$ cat src/rtl/pipe_stage_regs_if.sv
// -----------------------------------------------------------------------------
// pipe_stage_regs_if
// Bundle of every signal exchanged between the pipeline register chain and the
// surrounding datapath/controller of the 5-stage MIPS core.
//   master : datapath/controller side (drives stage inputs, reads stage regs)
//   slave  : pipe_stage_regs (reads stage inputs, drives stage regs)
// Parameters: DW = datapath/instruction width, RW = register index width.
// Optional: PIPE_PERF_EN adds stall_cnt / flush_cnt / bubble_cnt.
// -----------------------------------------------------------------------------
interface pipe_stage_regs_if #(
  parameter int DW = 32,
  parameter int RW = 5
);
  // controller commands
  logic          IF_ID_Write;
  logic          IF_Flush;
  logic          ChSel;

  // IF stage
  logic [DW-1:0] if_inst;
  logic [DW-1:0] if_pc4;
  logic [DW-1:0] IF_ID_Inst;
  logic [DW-1:0] IF_ID_PC4;

  // ID stage
  logic          ALUSrc;
  logic          RegDst;
  logic          MemWrite;
  logic          MemRead;
  logic          MemToReg;
  logic          RegWrite;
  logic [2:0]    ALUOperation;
  logic [DW-1:0] id_rd1;
  logic [DW-1:0] id_rd2;
  logic [DW-1:0] id_imm;
  logic [RW-1:0] Rs;
  logic [RW-1:0] Rt;
  logic [RW-1:0] Rd;

  logic          ID_EX_ALUSrc;
  logic          ID_EX_RegDst;
  logic          ID_EX_MemWrite;
  logic          ID_EX_MemRead;
  logic          ID_EX_MemToReg;
  logic          ID_EX_RegWrite;
  logic [2:0]    ID_EX_ALUOperation;
  logic [DW-1:0] ID_EX_rd1;
  logic [DW-1:0] ID_EX_rd2;
  logic [DW-1:0] ID_EX_imm;
  logic [RW-1:0] ID_EX_Rs;
  logic [RW-1:0] ID_EX_Rt;
  logic [RW-1:0] ID_EX_Rd;

  // EX stage
  logic [DW-1:0] ex_alu_res;
  logic [DW-1:0] ex_wdata;
  logic [RW-1:0] ex_wreg;

  logic          EX_MEM_RegWrite;
  logic          EX_MEM_MemRead;
  logic          EX_MEM_MemWrite;
  logic          EX_MEM_MemToReg;
  logic [RW-1:0] EX_MEM_Rd;
  logic [DW-1:0] EX_MEM_ALURes;
  logic [DW-1:0] EX_MEM_WData;

  // MEM stage
  logic [DW-1:0] mem_rdata;

  logic          MEM_WB_RegWrite;
  logic          MEM_WB_MemToReg;
  logic [RW-1:0] MEM_WB_Rd;
  logic [DW-1:0] MEM_WB_ALURes;
  logic [DW-1:0] MEM_WB_RData;

`ifdef PIPE_PERF_EN
  logic [31:0]   stall_cnt;
  logic [31:0]   flush_cnt;
  logic [31:0]   bubble_cnt;
`endif

  modport master (
    output IF_ID_Write, IF_Flush, ChSel,
    output if_inst, if_pc4,
    output ALUSrc, RegDst, MemWrite, MemRead, MemToReg, RegWrite, ALUOperation,
    output id_rd1, id_rd2, id_imm, Rs, Rt, Rd,
    output ex_alu_res, ex_wdata, ex_wreg,
    output mem_rdata,
    input  IF_ID_Inst, IF_ID_PC4,
    input  ID_EX_ALUSrc, ID_EX_RegDst, ID_EX_MemWrite, ID_EX_MemRead,
    input  ID_EX_MemToReg, ID_EX_RegWrite, ID_EX_ALUOperation,
    input  ID_EX_rd1, ID_EX_rd2, ID_EX_imm, ID_EX_Rs, ID_EX_Rt, ID_EX_Rd,
    input  EX_MEM_RegWrite, EX_MEM_MemRead, EX_MEM_MemWrite, EX_MEM_MemToReg,
    input  EX_MEM_Rd, EX_MEM_ALURes, EX_MEM_WData,
`ifdef PIPE_PERF_EN
    input  stall_cnt, flush_cnt, bubble_cnt,
`endif
    input  MEM_WB_RegWrite, MEM_WB_MemToReg, MEM_WB_Rd, MEM_WB_ALURes, MEM_WB_RData
  );

  modport slave (
    input  IF_ID_Write, IF_Flush, ChSel,
    input  if_inst, if_pc4,
    input  ALUSrc, RegDst, MemWrite, MemRead, MemToReg, RegWrite, ALUOperation,
    input  id_rd1, id_rd2, id_imm, Rs, Rt, Rd,
    input  ex_alu_res, ex_wdata, ex_wreg,
    input  mem_rdata,
    output IF_ID_Inst, IF_ID_PC4,
    output ID_EX_ALUSrc, ID_EX_RegDst, ID_EX_MemWrite, ID_EX_MemRead,
    output ID_EX_MemToReg, ID_EX_RegWrite, ID_EX_ALUOperation,
    output ID_EX_rd1, ID_EX_rd2, ID_EX_imm, ID_EX_Rs, ID_EX_Rt, ID_EX_Rd,
    output EX_MEM_RegWrite, EX_MEM_MemRead, EX_MEM_MemWrite, EX_MEM_MemToReg,
    output EX_MEM_Rd, EX_MEM_ALURes, EX_MEM_WData,
`ifdef PIPE_PERF_EN
    output stall_cnt, flush_cnt, bubble_cnt,
`endif
    output MEM_WB_RegWrite, MEM_WB_MemToReg, MEM_WB_Rd, MEM_WB_ALURes, MEM_WB_RData
  );
endinterface

$ cat src/rtl/pipe_stage_regs.sv
// -----------------------------------------------------------------------------
// pipe_stage_regs
// IF/ID, ID/EX, EX/MEM and MEM/WB pipeline registers of the 5-stage MIPS core.
// The controller commands stall (IF_ID_Write=0), flush (IF_Flush) and bubble
// (ChSel); this block only holds state.
// Ports:
//   clk  : rising-edge clock
//   rst  : synchronous active-high reset, clears every stage register
//   bus  : pipe_stage_regs_if.slave, all stage inputs and registered outputs
// Optional: define PIPE_PERF_EN to add 32-bit wrapping stall/flush/bubble
// event counters on the interface.
// -----------------------------------------------------------------------------
module pipe_stage_regs #(
  parameter int DW = 32,
  parameter int RW = 5
) (
  input logic              clk,
  input logic              rst,
  pipe_stage_regs_if.slave bus
);

  // IF/ID
  logic [DW-1:0] if_id_inst_q;
  logic [DW-1:0] if_id_pc4_q;

  // ID/EX
  logic          id_ex_alusrc_q;
  logic          id_ex_regdst_q;
  logic          id_ex_memwrite_q;
  logic          id_ex_memread_q;
  logic          id_ex_memtoreg_q;
  logic          id_ex_regwrite_q;
  logic [2:0]    id_ex_aluop_q;
  logic [DW-1:0] id_ex_rd1_q;
  logic [DW-1:0] id_ex_rd2_q;
  logic [DW-1:0] id_ex_imm_q;
  logic [RW-1:0] id_ex_rs_q;
  logic [RW-1:0] id_ex_rt_q;
  logic [RW-1:0] id_ex_rd_q;

  // EX/MEM
  logic          ex_mem_regwrite_q;
  logic          ex_mem_memread_q;
  logic          ex_mem_memwrite_q;
  logic          ex_mem_memtoreg_q;
  logic [RW-1:0] ex_mem_rd_q;
  logic [DW-1:0] ex_mem_alures_q;
  logic [DW-1:0] ex_mem_wdata_q;

  // MEM/WB
  logic          mem_wb_regwrite_q;
  logic          mem_wb_memtoreg_q;
  logic [RW-1:0] mem_wb_rd_q;
  logic [DW-1:0] mem_wb_alures_q;
  logic [DW-1:0] mem_wb_rdata_q;

  // flush beats hold
  always_ff @(posedge clk) begin
    if (rst) begin
      if_id_inst_q <= '0;
      if_id_pc4_q  <= '0;
    end else if (bus.IF_Flush) begin
      if_id_inst_q <= '0;
      if_id_pc4_q  <= '0;
    end else if (bus.IF_ID_Write) begin
      if_id_inst_q <= bus.if_inst;
      if_id_pc4_q  <= bus.if_pc4;
    end
  end

  // a bubble zeroes only the control bits; data and indices keep flowing so
  // the hazard unit still sees valid Rs/Rt
  always_ff @(posedge clk) begin
    if (rst) begin
      id_ex_alusrc_q   <= 1'b0;
      id_ex_regdst_q   <= 1'b0;
      id_ex_memwrite_q <= 1'b0;
      id_ex_memread_q  <= 1'b0;
      id_ex_memtoreg_q <= 1'b0;
      id_ex_regwrite_q <= 1'b0;
      id_ex_aluop_q    <= '0;
      id_ex_rd1_q      <= '0;
      id_ex_rd2_q      <= '0;
      id_ex_imm_q      <= '0;
      id_ex_rs_q       <= '0;
      id_ex_rt_q       <= '0;
      id_ex_rd_q       <= '0;
    end else begin
      if (bus.ChSel) begin
        id_ex_alusrc_q   <= 1'b0;
        id_ex_regdst_q   <= 1'b0;
        id_ex_memwrite_q <= 1'b0;
        id_ex_memread_q  <= 1'b0;
        id_ex_memtoreg_q <= 1'b0;
        id_ex_regwrite_q <= 1'b0;
        id_ex_aluop_q    <= '0;
      end else begin
        id_ex_alusrc_q   <= bus.ALUSrc;
        id_ex_regdst_q   <= bus.RegDst;
        id_ex_memwrite_q <= bus.MemWrite;
        id_ex_memread_q  <= bus.MemRead;
        id_ex_memtoreg_q <= bus.MemToReg;
        id_ex_regwrite_q <= bus.RegWrite;
        id_ex_aluop_q    <= bus.ALUOperation;
      end
      id_ex_rd1_q <= bus.id_rd1;
      id_ex_rd2_q <= bus.id_rd2;
      id_ex_imm_q <= bus.id_imm;
      id_ex_rs_q  <= bus.Rs;
      id_ex_rt_q  <= bus.Rt;
      id_ex_rd_q  <= bus.Rd;
    end
  end

  // writes to $0 are dropped here so they never reach the forwarding compare
  always_ff @(posedge clk) begin
    if (rst) begin
      ex_mem_regwrite_q <= 1'b0;
      ex_mem_memread_q  <= 1'b0;
      ex_mem_memwrite_q <= 1'b0;
      ex_mem_memtoreg_q <= 1'b0;
      ex_mem_rd_q       <= '0;
      ex_mem_alures_q   <= '0;
      ex_mem_wdata_q    <= '0;
    end else begin
      ex_mem_regwrite_q <= id_ex_regwrite_q & (bus.ex_wreg != '0);
      ex_mem_memread_q  <= id_ex_memread_q;
      ex_mem_memwrite_q <= id_ex_memwrite_q;
      ex_mem_memtoreg_q <= id_ex_memtoreg_q;
      ex_mem_rd_q       <= bus.ex_wreg;
      ex_mem_alures_q   <= bus.ex_alu_res;
      ex_mem_wdata_q    <= bus.ex_wdata;
    end
  end

  always_ff @(posedge clk) begin
    if (rst) begin
      mem_wb_regwrite_q <= 1'b0;
      mem_wb_memtoreg_q <= 1'b0;
      mem_wb_rd_q       <= '0;
      mem_wb_alures_q   <= '0;
      mem_wb_rdata_q    <= '0;
    end else begin
      mem_wb_regwrite_q <= ex_mem_regwrite_q;
      mem_wb_memtoreg_q <= ex_mem_memtoreg_q;
      mem_wb_rd_q       <= ex_mem_rd_q;
      mem_wb_alures_q   <= ex_mem_alures_q;
      mem_wb_rdata_q    <= bus.mem_rdata;
    end
  end

  assign bus.IF_ID_Inst         = if_id_inst_q;
  assign bus.IF_ID_PC4          = if_id_pc4_q;
  assign bus.ID_EX_ALUSrc       = id_ex_alusrc_q;
  assign bus.ID_EX_RegDst       = id_ex_regdst_q;
  assign bus.ID_EX_MemWrite     = id_ex_memwrite_q;
  assign bus.ID_EX_MemRead      = id_ex_memread_q;
  assign bus.ID_EX_MemToReg     = id_ex_memtoreg_q;
  assign bus.ID_EX_RegWrite     = id_ex_regwrite_q;
  assign bus.ID_EX_ALUOperation = id_ex_aluop_q;
  assign bus.ID_EX_rd1          = id_ex_rd1_q;
  assign bus.ID_EX_rd2          = id_ex_rd2_q;
  assign bus.ID_EX_imm          = id_ex_imm_q;
  assign bus.ID_EX_Rs           = id_ex_rs_q;
  assign bus.ID_EX_Rt           = id_ex_rt_q;
  assign bus.ID_EX_Rd           = id_ex_rd_q;
  assign bus.EX_MEM_RegWrite    = ex_mem_regwrite_q;
  assign bus.EX_MEM_MemRead     = ex_mem_memread_q;
  assign bus.EX_MEM_MemWrite    = ex_mem_memwrite_q;
  assign bus.EX_MEM_MemToReg    = ex_mem_memtoreg_q;
  assign bus.EX_MEM_Rd          = ex_mem_rd_q;
  assign bus.EX_MEM_ALURes      = ex_mem_alures_q;
  assign bus.EX_MEM_WData       = ex_mem_wdata_q;
  assign bus.MEM_WB_RegWrite    = mem_wb_regwrite_q;
  assign bus.MEM_WB_MemToReg    = mem_wb_memtoreg_q;
  assign bus.MEM_WB_Rd          = mem_wb_rd_q;
  assign bus.MEM_WB_ALURes      = mem_wb_alures_q;
  assign bus.MEM_WB_RData       = mem_wb_rdata_q;

`ifdef PIPE_PERF_EN
  logic [31:0] stall_cnt_q;
  logic [31:0] flush_cnt_q;
  logic [31:0] bubble_cnt_q;

  // a flushed cycle is not a stall even if IF_ID_Write is low
  always_ff @(posedge clk) begin
    if (rst) begin
      stall_cnt_q  <= '0;
      flush_cnt_q  <= '0;
      bubble_cnt_q <= '0;
    end else begin
      if (!bus.IF_ID_Write && !bus.IF_Flush) stall_cnt_q <= stall_cnt_q + 32'd1;
      if (bus.IF_Flush)                      flush_cnt_q <= flush_cnt_q + 32'd1;
      if (bus.ChSel)                         bubble_cnt_q <= bubble_cnt_q + 32'd1;
    end
  end

  assign bus.stall_cnt  = stall_cnt_q;
  assign bus.flush_cnt  = flush_cnt_q;
  assign bus.bubble_cnt = bubble_cnt_q;
`endif

endmodule
$ cat src/flat_wrapper.sv
// flat-port wrapper written by rule: the top's interface ports become plain ports
module pipe_stage_regs_flat 
#(
  parameter int DW = 32,
  parameter int RW = 5
)
  (clk, rst, bus_IF_ID_Write, bus_IF_Flush, bus_ChSel, bus_if_inst, bus_if_pc4, bus_ALUSrc, bus_RegDst, bus_MemWrite, bus_MemRead, bus_MemToReg, bus_RegWrite, bus_ALUOperation, bus_id_rd1, bus_id_rd2, bus_id_imm, bus_Rs, bus_Rt, bus_Rd, bus_ex_alu_res, bus_ex_wdata, bus_ex_wreg, bus_mem_rdata, bus_IF_ID_Inst, bus_IF_ID_PC4, bus_ID_EX_ALUSrc, bus_ID_EX_RegDst, bus_ID_EX_MemWrite, bus_ID_EX_MemRead, bus_ID_EX_MemToReg, bus_ID_EX_RegWrite, bus_ID_EX_ALUOperation, bus_ID_EX_rd1, bus_ID_EX_rd2, bus_ID_EX_imm, bus_ID_EX_Rs, bus_ID_EX_Rt, bus_ID_EX_Rd, bus_EX_MEM_RegWrite, bus_EX_MEM_MemRead, bus_EX_MEM_MemWrite, bus_EX_MEM_MemToReg, bus_EX_MEM_Rd, bus_EX_MEM_ALURes, bus_EX_MEM_WData, bus_MEM_WB_RegWrite, bus_MEM_WB_MemToReg, bus_MEM_WB_Rd, bus_MEM_WB_ALURes, bus_MEM_WB_RData);
  pipe_stage_regs_if #(.DW(DW), .RW(RW)) bus_i ();
  input logic clk;
  input logic rst;
  input wire logic [$bits(bus_i.IF_ID_Write)-1:0] bus_IF_ID_Write;
  input wire logic [$bits(bus_i.IF_Flush)-1:0] bus_IF_Flush;
  input wire logic [$bits(bus_i.ChSel)-1:0] bus_ChSel;
  input wire logic [$bits(bus_i.if_inst)-1:0] bus_if_inst;
  input wire logic [$bits(bus_i.if_pc4)-1:0] bus_if_pc4;
  input wire logic [$bits(bus_i.ALUSrc)-1:0] bus_ALUSrc;
  input wire logic [$bits(bus_i.RegDst)-1:0] bus_RegDst;
  input wire logic [$bits(bus_i.MemWrite)-1:0] bus_MemWrite;
  input wire logic [$bits(bus_i.MemRead)-1:0] bus_MemRead;
  input wire logic [$bits(bus_i.MemToReg)-1:0] bus_MemToReg;
  input wire logic [$bits(bus_i.RegWrite)-1:0] bus_RegWrite;
  input wire logic [$bits(bus_i.ALUOperation)-1:0] bus_ALUOperation;
  input wire logic [$bits(bus_i.id_rd1)-1:0] bus_id_rd1;
  input wire logic [$bits(bus_i.id_rd2)-1:0] bus_id_rd2;
  input wire logic [$bits(bus_i.id_imm)-1:0] bus_id_imm;
  input wire logic [$bits(bus_i.Rs)-1:0] bus_Rs;
  input wire logic [$bits(bus_i.Rt)-1:0] bus_Rt;
  input wire logic [$bits(bus_i.Rd)-1:0] bus_Rd;
  input wire logic [$bits(bus_i.ex_alu_res)-1:0] bus_ex_alu_res;
  input wire logic [$bits(bus_i.ex_wdata)-1:0] bus_ex_wdata;
  input wire logic [$bits(bus_i.ex_wreg)-1:0] bus_ex_wreg;
  input wire logic [$bits(bus_i.mem_rdata)-1:0] bus_mem_rdata;
  output wire logic [$bits(bus_i.IF_ID_Inst)-1:0] bus_IF_ID_Inst;
  output wire logic [$bits(bus_i.IF_ID_PC4)-1:0] bus_IF_ID_PC4;
  output wire logic [$bits(bus_i.ID_EX_ALUSrc)-1:0] bus_ID_EX_ALUSrc;
  output wire logic [$bits(bus_i.ID_EX_RegDst)-1:0] bus_ID_EX_RegDst;
  output wire logic [$bits(bus_i.ID_EX_MemWrite)-1:0] bus_ID_EX_MemWrite;
  output wire logic [$bits(bus_i.ID_EX_MemRead)-1:0] bus_ID_EX_MemRead;
  output wire logic [$bits(bus_i.ID_EX_MemToReg)-1:0] bus_ID_EX_MemToReg;
  output wire logic [$bits(bus_i.ID_EX_RegWrite)-1:0] bus_ID_EX_RegWrite;
  output wire logic [$bits(bus_i.ID_EX_ALUOperation)-1:0] bus_ID_EX_ALUOperation;
  output wire logic [$bits(bus_i.ID_EX_rd1)-1:0] bus_ID_EX_rd1;
  output wire logic [$bits(bus_i.ID_EX_rd2)-1:0] bus_ID_EX_rd2;
  output wire logic [$bits(bus_i.ID_EX_imm)-1:0] bus_ID_EX_imm;
  output wire logic [$bits(bus_i.ID_EX_Rs)-1:0] bus_ID_EX_Rs;
  output wire logic [$bits(bus_i.ID_EX_Rt)-1:0] bus_ID_EX_Rt;
  output wire logic [$bits(bus_i.ID_EX_Rd)-1:0] bus_ID_EX_Rd;
  output wire logic [$bits(bus_i.EX_MEM_RegWrite)-1:0] bus_EX_MEM_RegWrite;
  output wire logic [$bits(bus_i.EX_MEM_MemRead)-1:0] bus_EX_MEM_MemRead;
  output wire logic [$bits(bus_i.EX_MEM_MemWrite)-1:0] bus_EX_MEM_MemWrite;
  output wire logic [$bits(bus_i.EX_MEM_MemToReg)-1:0] bus_EX_MEM_MemToReg;
  output wire logic [$bits(bus_i.EX_MEM_Rd)-1:0] bus_EX_MEM_Rd;
  output wire logic [$bits(bus_i.EX_MEM_ALURes)-1:0] bus_EX_MEM_ALURes;
  output wire logic [$bits(bus_i.EX_MEM_WData)-1:0] bus_EX_MEM_WData;
  output wire logic [$bits(bus_i.MEM_WB_RegWrite)-1:0] bus_MEM_WB_RegWrite;
  output wire logic [$bits(bus_i.MEM_WB_MemToReg)-1:0] bus_MEM_WB_MemToReg;
  output wire logic [$bits(bus_i.MEM_WB_Rd)-1:0] bus_MEM_WB_Rd;
  output wire logic [$bits(bus_i.MEM_WB_ALURes)-1:0] bus_MEM_WB_ALURes;
  output wire logic [$bits(bus_i.MEM_WB_RData)-1:0] bus_MEM_WB_RData;
  assign bus_i.IF_ID_Write = bus_IF_ID_Write;
  assign bus_i.IF_Flush = bus_IF_Flush;
  assign bus_i.ChSel = bus_ChSel;
  assign bus_i.if_inst = bus_if_inst;
  assign bus_i.if_pc4 = bus_if_pc4;
  assign bus_i.ALUSrc = bus_ALUSrc;
  assign bus_i.RegDst = bus_RegDst;
  assign bus_i.MemWrite = bus_MemWrite;
  assign bus_i.MemRead = bus_MemRead;
  assign bus_i.MemToReg = bus_MemToReg;
  assign bus_i.RegWrite = bus_RegWrite;
  assign bus_i.ALUOperation = bus_ALUOperation;
  assign bus_i.id_rd1 = bus_id_rd1;
  assign bus_i.id_rd2 = bus_id_rd2;
  assign bus_i.id_imm = bus_id_imm;
  assign bus_i.Rs = bus_Rs;
  assign bus_i.Rt = bus_Rt;
  assign bus_i.Rd = bus_Rd;
  assign bus_i.ex_alu_res = bus_ex_alu_res;
  assign bus_i.ex_wdata = bus_ex_wdata;
  assign bus_i.ex_wreg = bus_ex_wreg;
  assign bus_i.mem_rdata = bus_mem_rdata;
  assign bus_IF_ID_Inst = bus_i.IF_ID_Inst;
  assign bus_IF_ID_PC4 = bus_i.IF_ID_PC4;
  assign bus_ID_EX_ALUSrc = bus_i.ID_EX_ALUSrc;
  assign bus_ID_EX_RegDst = bus_i.ID_EX_RegDst;
  assign bus_ID_EX_MemWrite = bus_i.ID_EX_MemWrite;
  assign bus_ID_EX_MemRead = bus_i.ID_EX_MemRead;
  assign bus_ID_EX_MemToReg = bus_i.ID_EX_MemToReg;
  assign bus_ID_EX_RegWrite = bus_i.ID_EX_RegWrite;
  assign bus_ID_EX_ALUOperation = bus_i.ID_EX_ALUOperation;
  assign bus_ID_EX_rd1 = bus_i.ID_EX_rd1;
  assign bus_ID_EX_rd2 = bus_i.ID_EX_rd2;
  assign bus_ID_EX_imm = bus_i.ID_EX_imm;
  assign bus_ID_EX_Rs = bus_i.ID_EX_Rs;
  assign bus_ID_EX_Rt = bus_i.ID_EX_Rt;
  assign bus_ID_EX_Rd = bus_i.ID_EX_Rd;
  assign bus_EX_MEM_RegWrite = bus_i.EX_MEM_RegWrite;
  assign bus_EX_MEM_MemRead = bus_i.EX_MEM_MemRead;
  assign bus_EX_MEM_MemWrite = bus_i.EX_MEM_MemWrite;
  assign bus_EX_MEM_MemToReg = bus_i.EX_MEM_MemToReg;
  assign bus_EX_MEM_Rd = bus_i.EX_MEM_Rd;
  assign bus_EX_MEM_ALURes = bus_i.EX_MEM_ALURes;
  assign bus_EX_MEM_WData = bus_i.EX_MEM_WData;
  assign bus_MEM_WB_RegWrite = bus_i.MEM_WB_RegWrite;
  assign bus_MEM_WB_MemToReg = bus_i.MEM_WB_MemToReg;
  assign bus_MEM_WB_Rd = bus_i.MEM_WB_Rd;
  assign bus_MEM_WB_ALURes = bus_i.MEM_WB_ALURes;
  assign bus_MEM_WB_RData = bus_i.MEM_WB_RData;
  pipe_stage_regs #(.DW(DW), .RW(RW)) u_core (.clk(clk), .rst(rst), .bus(bus_i));
endmodule
$ cat config.mk
export PLATFORM = ihp-sg13g2
export DESIGN_NAME = pipe_stage_regs_flat
export DESIGN_NICKNAME = d
export VERILOG_FILES = /design/src/rtl/pipe_stage_regs_if.sv /design/src/rtl/pipe_stage_regs.sv /design/src/flat_wrapper.sv
export SDC_FILE = /design/constraint.sdc
export NUM_CORES = 1
export LEC_CHECK = 0
export ABC_AREA = 1
export ABC_CLOCK_PERIOD_IN_PS = 800
export BUFFER_PORTS_ARGS = -buffer_cell sg13g2_buf_2
export CAP_MARGIN = 30
export CORE_ASPECT_RATIO = 0.5
export CORE_MARGIN = 22
export CORE_UTILIZATION = 37
export DETAILED_ROUTE_END_ITERATION = 6
export GPL_TIMING_DRIVEN = 0
export PLACE_DENSITY = 0.71
export SETUP_SLACK_MARGIN = 0.05
export SKIP_CTS_REPAIR_TIMING = 1
export SLEW_MARGIN = 20
export SYNTH_ARGS = -nofsm -noshare
export SYNTH_HDL_FRONTEND = slang
export SYNTH_SLANG_ARGS = --single-unit
export TNS_END_PERCENT = 1
$ cat constraint.sdc
create_clock -name clk -period 0.8 [get_ports clk]
set_input_delay 0.24 -clock clk [delete_from_list [all_inputs] [get_ports clk]]
set_output_delay 0.24 -clock clk [all_outputs]
set_load 0.02 [all_outputs]
==> flow_summary.ini, run 1 <==
[final_layout]
fin_nets = 2180
mostFrequentLayoutCell = sg13g2_buf_2
area.growth.synth_to_final_pct = 68.96
final_layout_size_suffix_gt1_share_pct = 52.56
most-common-layout-cells = 427 x sg13g2_buf_2, 328 x sg13g2_tiehi, 260 x sg13g2_nor2b_1
num_antenna_cells = 0

[synth]
mappedNetlistArea_um2 = 21340
post_synth_inst_count = 845
synth.top_cells.by_area = sg13g2_dfrbpq_1 75%, sg13g2_nor2b_1 11%, sg13g2_nand2_1 4.4%, sg13g2_a21oi_2 4.1%, sg13g2_buf_16 1.7%
synth_top_area_share_pct = 75.29
synth.area.mux_share_pct = 0
synthSimpleGateAreaFrac_pct = 15.86
yosysWarnings = 1
postSynthRegisterBits = 328
synth.lib_cells_used.distinct = 16
synth_compound_gate_area_share_pct = 4.251
fraction_of_the_yosys_area_taken_by_sequential_cells_pct = 75.29
post_synth_xor_area_fraction_pct = 0
yosysTopAreaCell = sg13g2_dfrbpq_1
largest_family_of_logic_cells_by_synthesized_area = simple AND/OR/NAND/NOR gates
postSynthAreaPerCell_um2 = 25.26

[critical_path]
crit_required_ns = 0.56
worstPathCellList = buf_8
cp-start-kind = flop
worstSetupPathType = reg2out
biggest_cell_delay_along_the_critical_path_ns = 0.22
worstPathBufferInverterCount = 1
crit_family = flip-flops
worstPathMaxFanout = 2
timing.critical_path.to_type = output port
critPathSlowestCell = sg13g2_dfrbpq_1
critical_path_arrival_ns = 0.60
worst_reg2reg_setup_slack_ns = 0.31

[die]
placement_rows = 44
number_of_top_level_pins = 618
coreArea_um2 = 56440
die-height_um = 213.8
tap_cells = 0
die_w_um = 383.6
initial_utilization_pct = 37.81
fp.dieArea_um2 = 82030

[route]
first_pass_iters = 4
wl_metal2_um = 47010
drc = 0
detail-route-antenna-nets = 0
vias = 8819
totalWireLength_um = 66780
viasPerCell = 4.654
wire_per_inst_um = 35.24
metal3_wire_length_um = 18510
metal4WireLength_um = 1254
drt_first_iter_violations = 546

[power_and_ir_drop]
clkPwrFrac_pct = 36.5
netSwitchingFraction_pct = 16.20
cell_internal_pwr_mw = 35.40
combinationalPowerShare_pct = 8.2
peakVddDrop_mv = 32.80
power.switching_mw = 6.843
power_density_nw_per_um2 = 1172
p_seq_share_pct = 55.3
cellLeakagePower_nw = 1679

[cts]
ctsRootBufferMaster = sg13g2_buf_16
clock_latency_ns = 0.27
cts-root-to-sink-buffers = 3
clock_transition_at_the_registers_of_the_reported_paths_ns = 0.03
htreeDepth = 3
cts_tree = built
cts_num_sinks = 328
tritoncts.num_buffers = 50

[sta]
finalSetupViolations = 43
timing_max_transition_violations_final = 0
fanout_violations = 0
tightest_slew_ns = 0.2563
slew_headroom_pct = 89.78
grt_setup_unrepaired = yes
final.period_utilization_pct = 105.3
clock_skew_ns = 0.004706
finalCriticalPeriod_ns = 0.8423
hold_violations = 0
finalHoldWorstSlack_ns = 0.1153
fmax_mhz = 1187
setup_ws_final_ns = -0.04226

[global_routing]
total_routing_usage_gr_pct = 9.739
grt_start_max_net_pins = 9
grt_util_metal3_pct = 10.65
antenna_found_initial = 0
grt_most_used_layer = Metal2
via_count_of_the_first_global_routing_pass = 8694
global_route.usage.metal2_pct = 30.67
first_pass_grt_wire_length_um = 84070
gr-usage-metal4_pct = 0.05784
gr-total-overflow = 0

[placed_design]
placement.io_buffers = 616
dp_slack_ns = -0.6833
place_hpwl_um = 54710
gp_congestion = 0.5231

[job]
cap_violations = 0

[status]
outcome = finished with violations
failed_checks = negative setup slack

[worst_hold_path]
worst_hold_path_type = in2reg
-- per-layer routing --
layer | part of all wire (%) | vias up
Metal2 | 70 | 4015
Metal1 | - | 4668
Metal5 | 0 | -
Metal4 | 1.9 | 0
Metal3 | 28 | 136
-- power by group through the flow --
stage / Clock [mW] / Combinational, mW / Sequential [mW]
floorplan: 0 / 0.902 / 23.7
global placement: 0 / 2.61 / 23.3
detailed placement: 0 / 2.71 / 23.3
CTS: 15.5 / 2.72 / 23.1
global route: 16.1 / 3.66 / 23.4
finish: 15.4 / 3.46 / 23.4
-- worst paths after layout --
path                           startpoint                     endpoint  cells after the start
max          u_core.bus.EX_MEM_ALURes[22]        bus_EX_MEM_ALURes[22]                      1
min                     bus_mem_rdata[27]  u_core.bus.MEM_WB_RData[27]                      2
max reg2reg     u_core.bus.ID_EX_RegWrite   u_core.bus.EX_MEM_RegWrite                      2
min reg2reg       u_core.bus.EX_MEM_Rd[1]      u_core.bus.MEM_WB_Rd[1]                      1
-- synthesized netlist by cell type --
| cell | instances |
|---|---|
| sg13g2_a21oi_1 | 4 |
| sg13g2_inv_8 | 1 |
| sg13g2_inv_1 | 1 |
| sg13g2_nor2_1 | 3 |
| sg13g2_nand2_1 | 129 |
| sg13g2_buf_16 | 8 |
| sg13g2_buf_4 | 25 |
| sg13g2_nor2b_1 | 265 |
| sg13g2_dfrbpq_1 | 328 |
| sg13g2_inv_4 | 1 |
| sg13g2_tiehi | 1 |
| sg13g2_nand2b_2 | 1 |
| sg13g2_buf_8 | 4 |
| sg13g2_nand2b_1 | 1 |
| sg13g2_a21oi_2 | 60 |
| sg13g2_buf_2 | 13 |
-- registers in the layout, indices dropped and copies added (netlist names), 3 cells and up --
name / cells
u_core.bus.ID_EX_Rd: 5
u_core.bus.IF_ID_PC4: 32
u_core.bus.ID_EX_Rs: 5
u_core.bus.EX_MEM_Rd: 5
u_core.bus.EX_MEM_WData: 32
u_core.bus.ID_EX_rd1: 32
u_core.bus.ID_EX_ALUOperation: 3
u_core.bus.IF_ID_Inst: 32
u_core.bus.ID_EX_Rt: 5
u_core.bus.EX_MEM_ALURes: 32
u_core.bus.ID_EX_imm: 32
u_core.bus.MEM_WB_ALURes: 32
u_core.bus.MEM_WB_Rd: 5
u_core.bus.MEM_WB_RData: 32
u_core.bus.ID_EX_rd2: 32
-- cell families (layout without fill, tap and decap cells) --
kind of cell / after synthesis / in the layout
flip-flops: 328 / 328
other: 1 / 328
AO/OA/AOI/OAI: 64 / 64
buffers and inverters: 53 / 776
AND/OR/NAND/NOR: 399 / 399
-- layout make-up --
class,instances,area (um2)
inverter,3,34.47
sequential,328,16360
buffer,50,938.0
tie,328,2380
multi-input combinational,463,4315
clock buffer,57,2586
timing repair buffer,666,9442
fill,2602,20380
-- through the flow --
| step | util [%] | cell area (um2) | setup TNS (ns) | std cells | total power, mW |
|---|---|---|---|---|---|
| CTS | 57.14 | 32250 | -35.18 | 1895 | 41.35 |
| finish | 63.88 | 36060 | -0.4518 | 1895 | 42.24 |
| floorplan | - | 23710 | 0 | 1172 | 24.56 |
| detailed placement | 52.56 | 29670 | -102.28 | 1838 | 25.99 |
| global placement | 51.92 | 29300 | -2.179 | 1788 | 25.88 |
| global route | 63.88 | 36060 | -15.69 | 1895 | 43.20 |
Power figures use the tool's default switching activity.
==> inputs of run 2 (changes only) <==
- CORE_MARGIN: 22 -> 20
==> run 2 against run 1 <==
Against the previous run: the flow still finishes with violations (negative setup slack); count of clock-buffer cells in the layout stayed put; final area is 1.0% lower; global-route usage hardly changed.
==> flow_summary.ini, run 2 (same netlist as run 1, synthesis figures left out) <==
[critical_path]
critPathSlowestCell = sg13g2_dfrbpq_2
timing.critical_path.to_type = output port
worstPathBufferInverterCount = 1
biggest_cell_delay_along_the_critical_path_ns = 0.23
worstPathCellList = buf_8
worstSetupPathType = reg2out
crit_required_ns = 0.56
worstPathMaxFanout = 2
cp-start-kind = flop
crit_family = flip-flops
worst_reg2reg_setup_slack_ns = 0.31
critical_path_arrival_ns = 0.61

[sta]
finalCriticalPeriod_ns = 0.8480
setup_ws_final_ns = -0.04801
grt_setup_unrepaired = yes
clock_skew_ns = 0.004969
fmax_mhz = 1179
fanout_violations = 0
hold_violations = 0
finalSetupViolations = 40
timing_max_transition_violations_final = 0
slew_headroom_pct = 91.42
tightest_slew_ns = 0.2151
final.period_utilization_pct = 106.0

[power_and_ir_drop]
power.switching_mw = 6.746
cell_internal_pwr_mw = 35.30
cellLeakagePower_nw = 1690
power_density_nw_per_um2 = 1178
peakVddDrop_mv = 26.86
clkPwrFrac_pct = 36.5
combinationalPowerShare_pct = 8.0
p_seq_share_pct = 55.5
netSwitchingFraction_pct = 16.04

[global_routing]
gr-total-overflow = 0
antenna_found_initial = 0
grt_start_max_net_pins = 9
total_routing_usage_gr_pct = 9.776
via_count_of_the_first_global_routing_pass = 8751
first_pass_grt_wire_length_um = 83410

[route]
drc = 0
viasPerCell = 4.658
metal4WireLength_um = 2241
metal3_wire_length_um = 18080
wl_metal2_um = 43610
drt_first_iter_violations = 575
totalWireLength_um = 63940
first_pass_iters = 5
vias = 8827
detail-route-antenna-nets = 0
wire_per_inst_um = 33.74

[cts]
cts-root-to-sink-buffers = 3
htreeDepth = 3
ctsRootBufferMaster = sg13g2_buf_16
cts_tree = built
cts_num_sinks = 328
tritoncts.num_buffers = 50
clock_transition_at_the_registers_of_the_reported_paths_ns = 0.03
clock_latency_ns = 0.27

[die]
placement_rows = 44
tap_cells = 0
number_of_top_level_pins = 618
die-height_um = 209.8
coreArea_um2 = 56440
fp.dieArea_um2 = 79660
die_w_um = 379.6
initial_utilization_pct = 37.81

[placed_design]
place_hpwl_um = 52160
placement.io_buffers = 616
placed_cell_area_um2 = 29670
place.detailed.instances = 1838
gp_congestion = 0.5188

[status]
failed_checks = negative setup slack
outcome = finished with violations

[final_layout]
layout.core_utilization_pct = 63.25
most-common-layout-cells = 442 x sg13g2_buf_2, 328 x sg13g2_tiehi, 261 x sg13g2_nor2b_1
final_layout_size_suffix_gt1_share_pct = 51.56
fin_nets = 2180
stdcell_count = 1895
area.growth.synth_to_final_pct = 67.28
final_std_cell_area_no_fill_um2 = 35700
num_antenna_cells = 0
mostFrequentLayoutCell = sg13g2_buf_2

[job]
cap_violations = 0

[worst_hold_path]
worst_hold_path_type = in2reg
[run 2: cell count changes in the layout (fill, tap and decap cells not counted)]
cell	change
sg13g2_buf_8	-24
sg13g2_buf_2	+15
sg13g2_dfrbpq_1	+13
sg13g2_dfrbpq_2	-13
sg13g2_buf_4	+5
sg13g2_buf_1	+4
sg13g2_nand2_1	+1
sg13g2_nand2_2	-1
sg13g2_nor2b_1	+1
sg13g2_nor2b_2	-1
[run 2: cell type report]
cell class,instances,area [um2]
sequential,328,16340
tie,328,2380
buffer,50,938.0
clock buffer,57,2586
inverter,3,34.47
timing repair buffer,666,9114
fill,2622,20740
multi-input combinational,463,4307
[run 2: routing by layer]
layer / up-vias / GRT usage, % / share of wire, %
Metal5: - / 0 / 0
Metal4: 0 / 0.3220 / 3.5
Metal3: 173 / 10.78 / 28
Metal2: 3984 / 30.06 / 68
Metal1: 4670 / - / -
[run 2: through the flow]
step / power [mW] / setup slack [ns] / setup TNS, ns / hold slack, ns
floorplan: 24.56 / 0.06527 / 0 / 0.3185
detailed placement: 25.97 / -0.7612 / -108.20 / 0.2595
CTS: 41.32 / -0.4778 / -41.23 / 0.07589
finish: 42.05 / -0.04801 / -0.4494 / 0.1168
global placement: 25.85 / -0.1074 / -1.832 / 0.2578
global route: 43.10 / -0.1114 / -13.35 / 0.06751
[run 2: final timing paths]
path                                      from                            to  cells past startpoint
setup / recovery  u_core.bus.EX_MEM_ALURes[31]         bus_EX_MEM_ALURes[31]                      1
hold / removal                bus_mem_rdata[9]    u_core.bus.MEM_WB_RData[9]                      2
hold reg to reg   u_core.bus.EX_MEM_ALURes[17]  u_core.bus.MEM_WB_ALURes[17]                      1
setup reg to reg     u_core.bus.ID_EX_RegWrite    u_core.bus.EX_MEM_RegWrite                      2
[run 2: power by group through the flow]
stage          registers [mW]  logic (mW)  clock network [mW]
5_1_grt                  23.4        3.56                16.2
2_1_floorplan            23.7       0.902                   0
3_5_place_dp             23.3        2.69                   0
4_1_cts                  23.1        2.70                15.5
3_3_place_gp             23.3        2.59                   0
6_report                 23.3        3.34                15.4
==> inputs of run 3 (changes only) <==
- CELL_PAD_IN_SITES_DETAIL_PLACEMENT: default -> 1
- CELL_PAD_IN_SITES_GLOBAL_PLACEMENT: default -> 2
- CORE_UTILIZATION: 37 -> 28
- PLACE_DENSITY: 0.71 -> 0.79
- REMOVE_ABC_BUFFERS: default -> 1
==> run 3 against run 2 <==
Against the previous run: the flow still finishes with violations (negative setup slack); sequential share of layout area fell by 0.40 points; final area rose by 1.1%; critical path depth did not move; sequential cell count did not move; combinational power rose by 5%; sequential power barely moved; setup slack improved by 0.0032 ns; register-to-register slack got worse by 0.06 ns; routed wire length rose by 13%.
==> flow_summary.ini, run 3 (same netlist as run 1, synthesis figures left out) <==
[sta]
timing_max_transition_violations_final = 0
clock_skew_ns = 0.003784
setup_ws_final_ns = -0.04482
fanout_violations = 0
slew_headroom_pct = 92.51
setup_total_negative_slack_ns = -0.4744
grt_setup_unrepaired = yes
finalSetupViolations = 32
hold_violations = 0
final.period_utilization_pct = 105.6
tightest_slew_ns = 0.1878
finalCriticalPeriod_ns = 0.8448
fmax_mhz = 1184
finalHoldWorstSlack_ns = 0.1154

[critical_path]
worstSetupPathType = reg2out
worst_reg2reg_setup_slack_ns = 0.25
crit_start = u_core.bus.MEM_WB_RData[25]
cp-start-kind = flop
biggest_cell_delay_along_the_critical_path_ns = 0.23
timing.critical_path.to_type = output port
critical_path_arrival_ns = 0.60
rr_startpoint = u_core.bus.IF_ID_Inst[30]
critPathSlowestCell = sg13g2_dfrbpq_2
crit_family = flip-flops
worstPathMaxFanout = 1
worstPathBufferInverterCount = 1
crit_required_ns = 0.56
reg2reg_depth = 2
worstPathCellList = buf_8
worst_reg2reg_endpoint = u_core.bus.IF_ID_Inst[30]

[worst_hold_path]
hold-path-endpoint = u_core.bus.EX_MEM_ALURes[16]
worst_hold_path_type = in2reg
hold_path_startpoint = bus_ex_alu_res[16]
whs_path_depth = 2

[cts]
clock_transition_at_the_registers_of_the_reported_paths_ns = 0.03
clock_latency_ns = 0.27
cts-root-to-sink-buffers = 3
cts_tree = built
tritoncts.num_buffers = 50
htreeDepth = 3
ctsRootBufferMaster = sg13g2_buf_16
cts_num_sinks = 328

[route]
vias = 8836
drc = 0
wire_per_inst_um = 38.55
viasPerCell = 4.700
detail-route-antenna-nets = 0
first_pass_iters = 4
totalWireLength_um = 72470
drt_first_iter_violations = 527

[final_layout]
fillCellCount = 4586
area.growth.synth_to_final_pct = 69.08
num_antenna_cells = 0
layout.core_utilization_pct = 48.92
most-common-layout-cells = 392 x sg13g2_buf_2, 328 x sg13g2_tiehi, 257 x sg13g2_nor2b_1
mostFrequentLayoutCell = sg13g2_buf_2
fin_nets = 2165
final_layout_size_suffix_gt1_share_pct = 51.12

[global_routing]
grt_start_max_net_pins = 9
antenna_found_initial = 0
via_count_of_the_first_global_routing_pass = 9177
first_pass_grt_wire_length_um = 91470
total_routing_usage_gr_pct = 8.618
gr-total-overflow = 0

[power_and_ir_drop]
p_total_mw = 42.45
cellLeakagePower_nw = 2585
power_density_nw_per_um2 = 1176
peakVddDrop_mv = 30.49

[die]
coreArea_um2 = 73760
fp.dieArea_um2 = 101200
tap_cells = 0
placement_rows = 50
number_of_top_level_pins = 618
initial_utilization_pct = 28.93
die-height_um = 235.2
die_w_um = 430.4

[job]
cap_violations = 0

[status]
failed_checks = negative setup slack
outcome = finished with violations

[placed_design]
gp_congestion = 0.5008
place_hpwl_um = 59420
placement.io_buffers = 617
## run 3: worst register-to-register path: stages, from the launching register on
cell and delay, ns:
sg13g2_dfrbpq_2 0.19, sg13g2_nand2_1 0.09, sg13g2_a21oi_1 0.13
## run 3: metal layers
metal   vias to the layer above  routed length, um  track usage [%]
Metal5                        -                  0                0
Metal1                     4637                  -                -
Metal2                     4125              51550            26.94
Metal3                       74              19910            9.400
Metal4                        0               1016          0.05852
## run 3: worst max-delay path by stage
| stage | cells after the start | to | slack [ns] |
|---|---|---|---|
| global placement | 4 | u_core.bus.IF_ID_PC4[8] | -2.69 |
| finish | 1 | bus_MEM_WB_RData[25] | -0.04 |
| CTS | 10 | u_core.bus.IF_ID_Inst[27] | -0.89 |
| floorplan | 2 | u_core.bus.IF_ID_Inst[27] | -0.57 |
| detailed placement | 10 | u_core.bus.IF_ID_Inst[27] | -1.20 |
| global route | 1 | bus_MEM_WB_RData[25] | -0.12 |
## run 3: final cells by class
type	instances	area, um2	area share (%)
clock buffer	57	2586	7.165
inverter	3	41.73	0.1157
multi-input combinational	463	4322	11.98
sequential	328	16370	45.37
tie	328	2380	6.597
timing repair buffer	701	10380	28.78
## run 3: stage by stage
step | area, um2 | worst slack (ns) | cells
after floorplan | 22780 | -0.5743 | 1122
after global placement | 28370 | -2.693 | 1739
after detailed placement | 28960 | -1.200 | 1820
after CTS | 31550 | -0.8898 | 1877
after global routing | 36080 | -0.1152 | 1880
final | 36080 | -0.04482 | 1880
## run 3: report_power, final
part | internal (mW) | switching (mW) | total, mW
Clock | 10.4 | 5.22 | 15.6
Sequential | 23.1 | 0.268 | 23.4
Combinational | 1.97 | 1.55 | 3.51
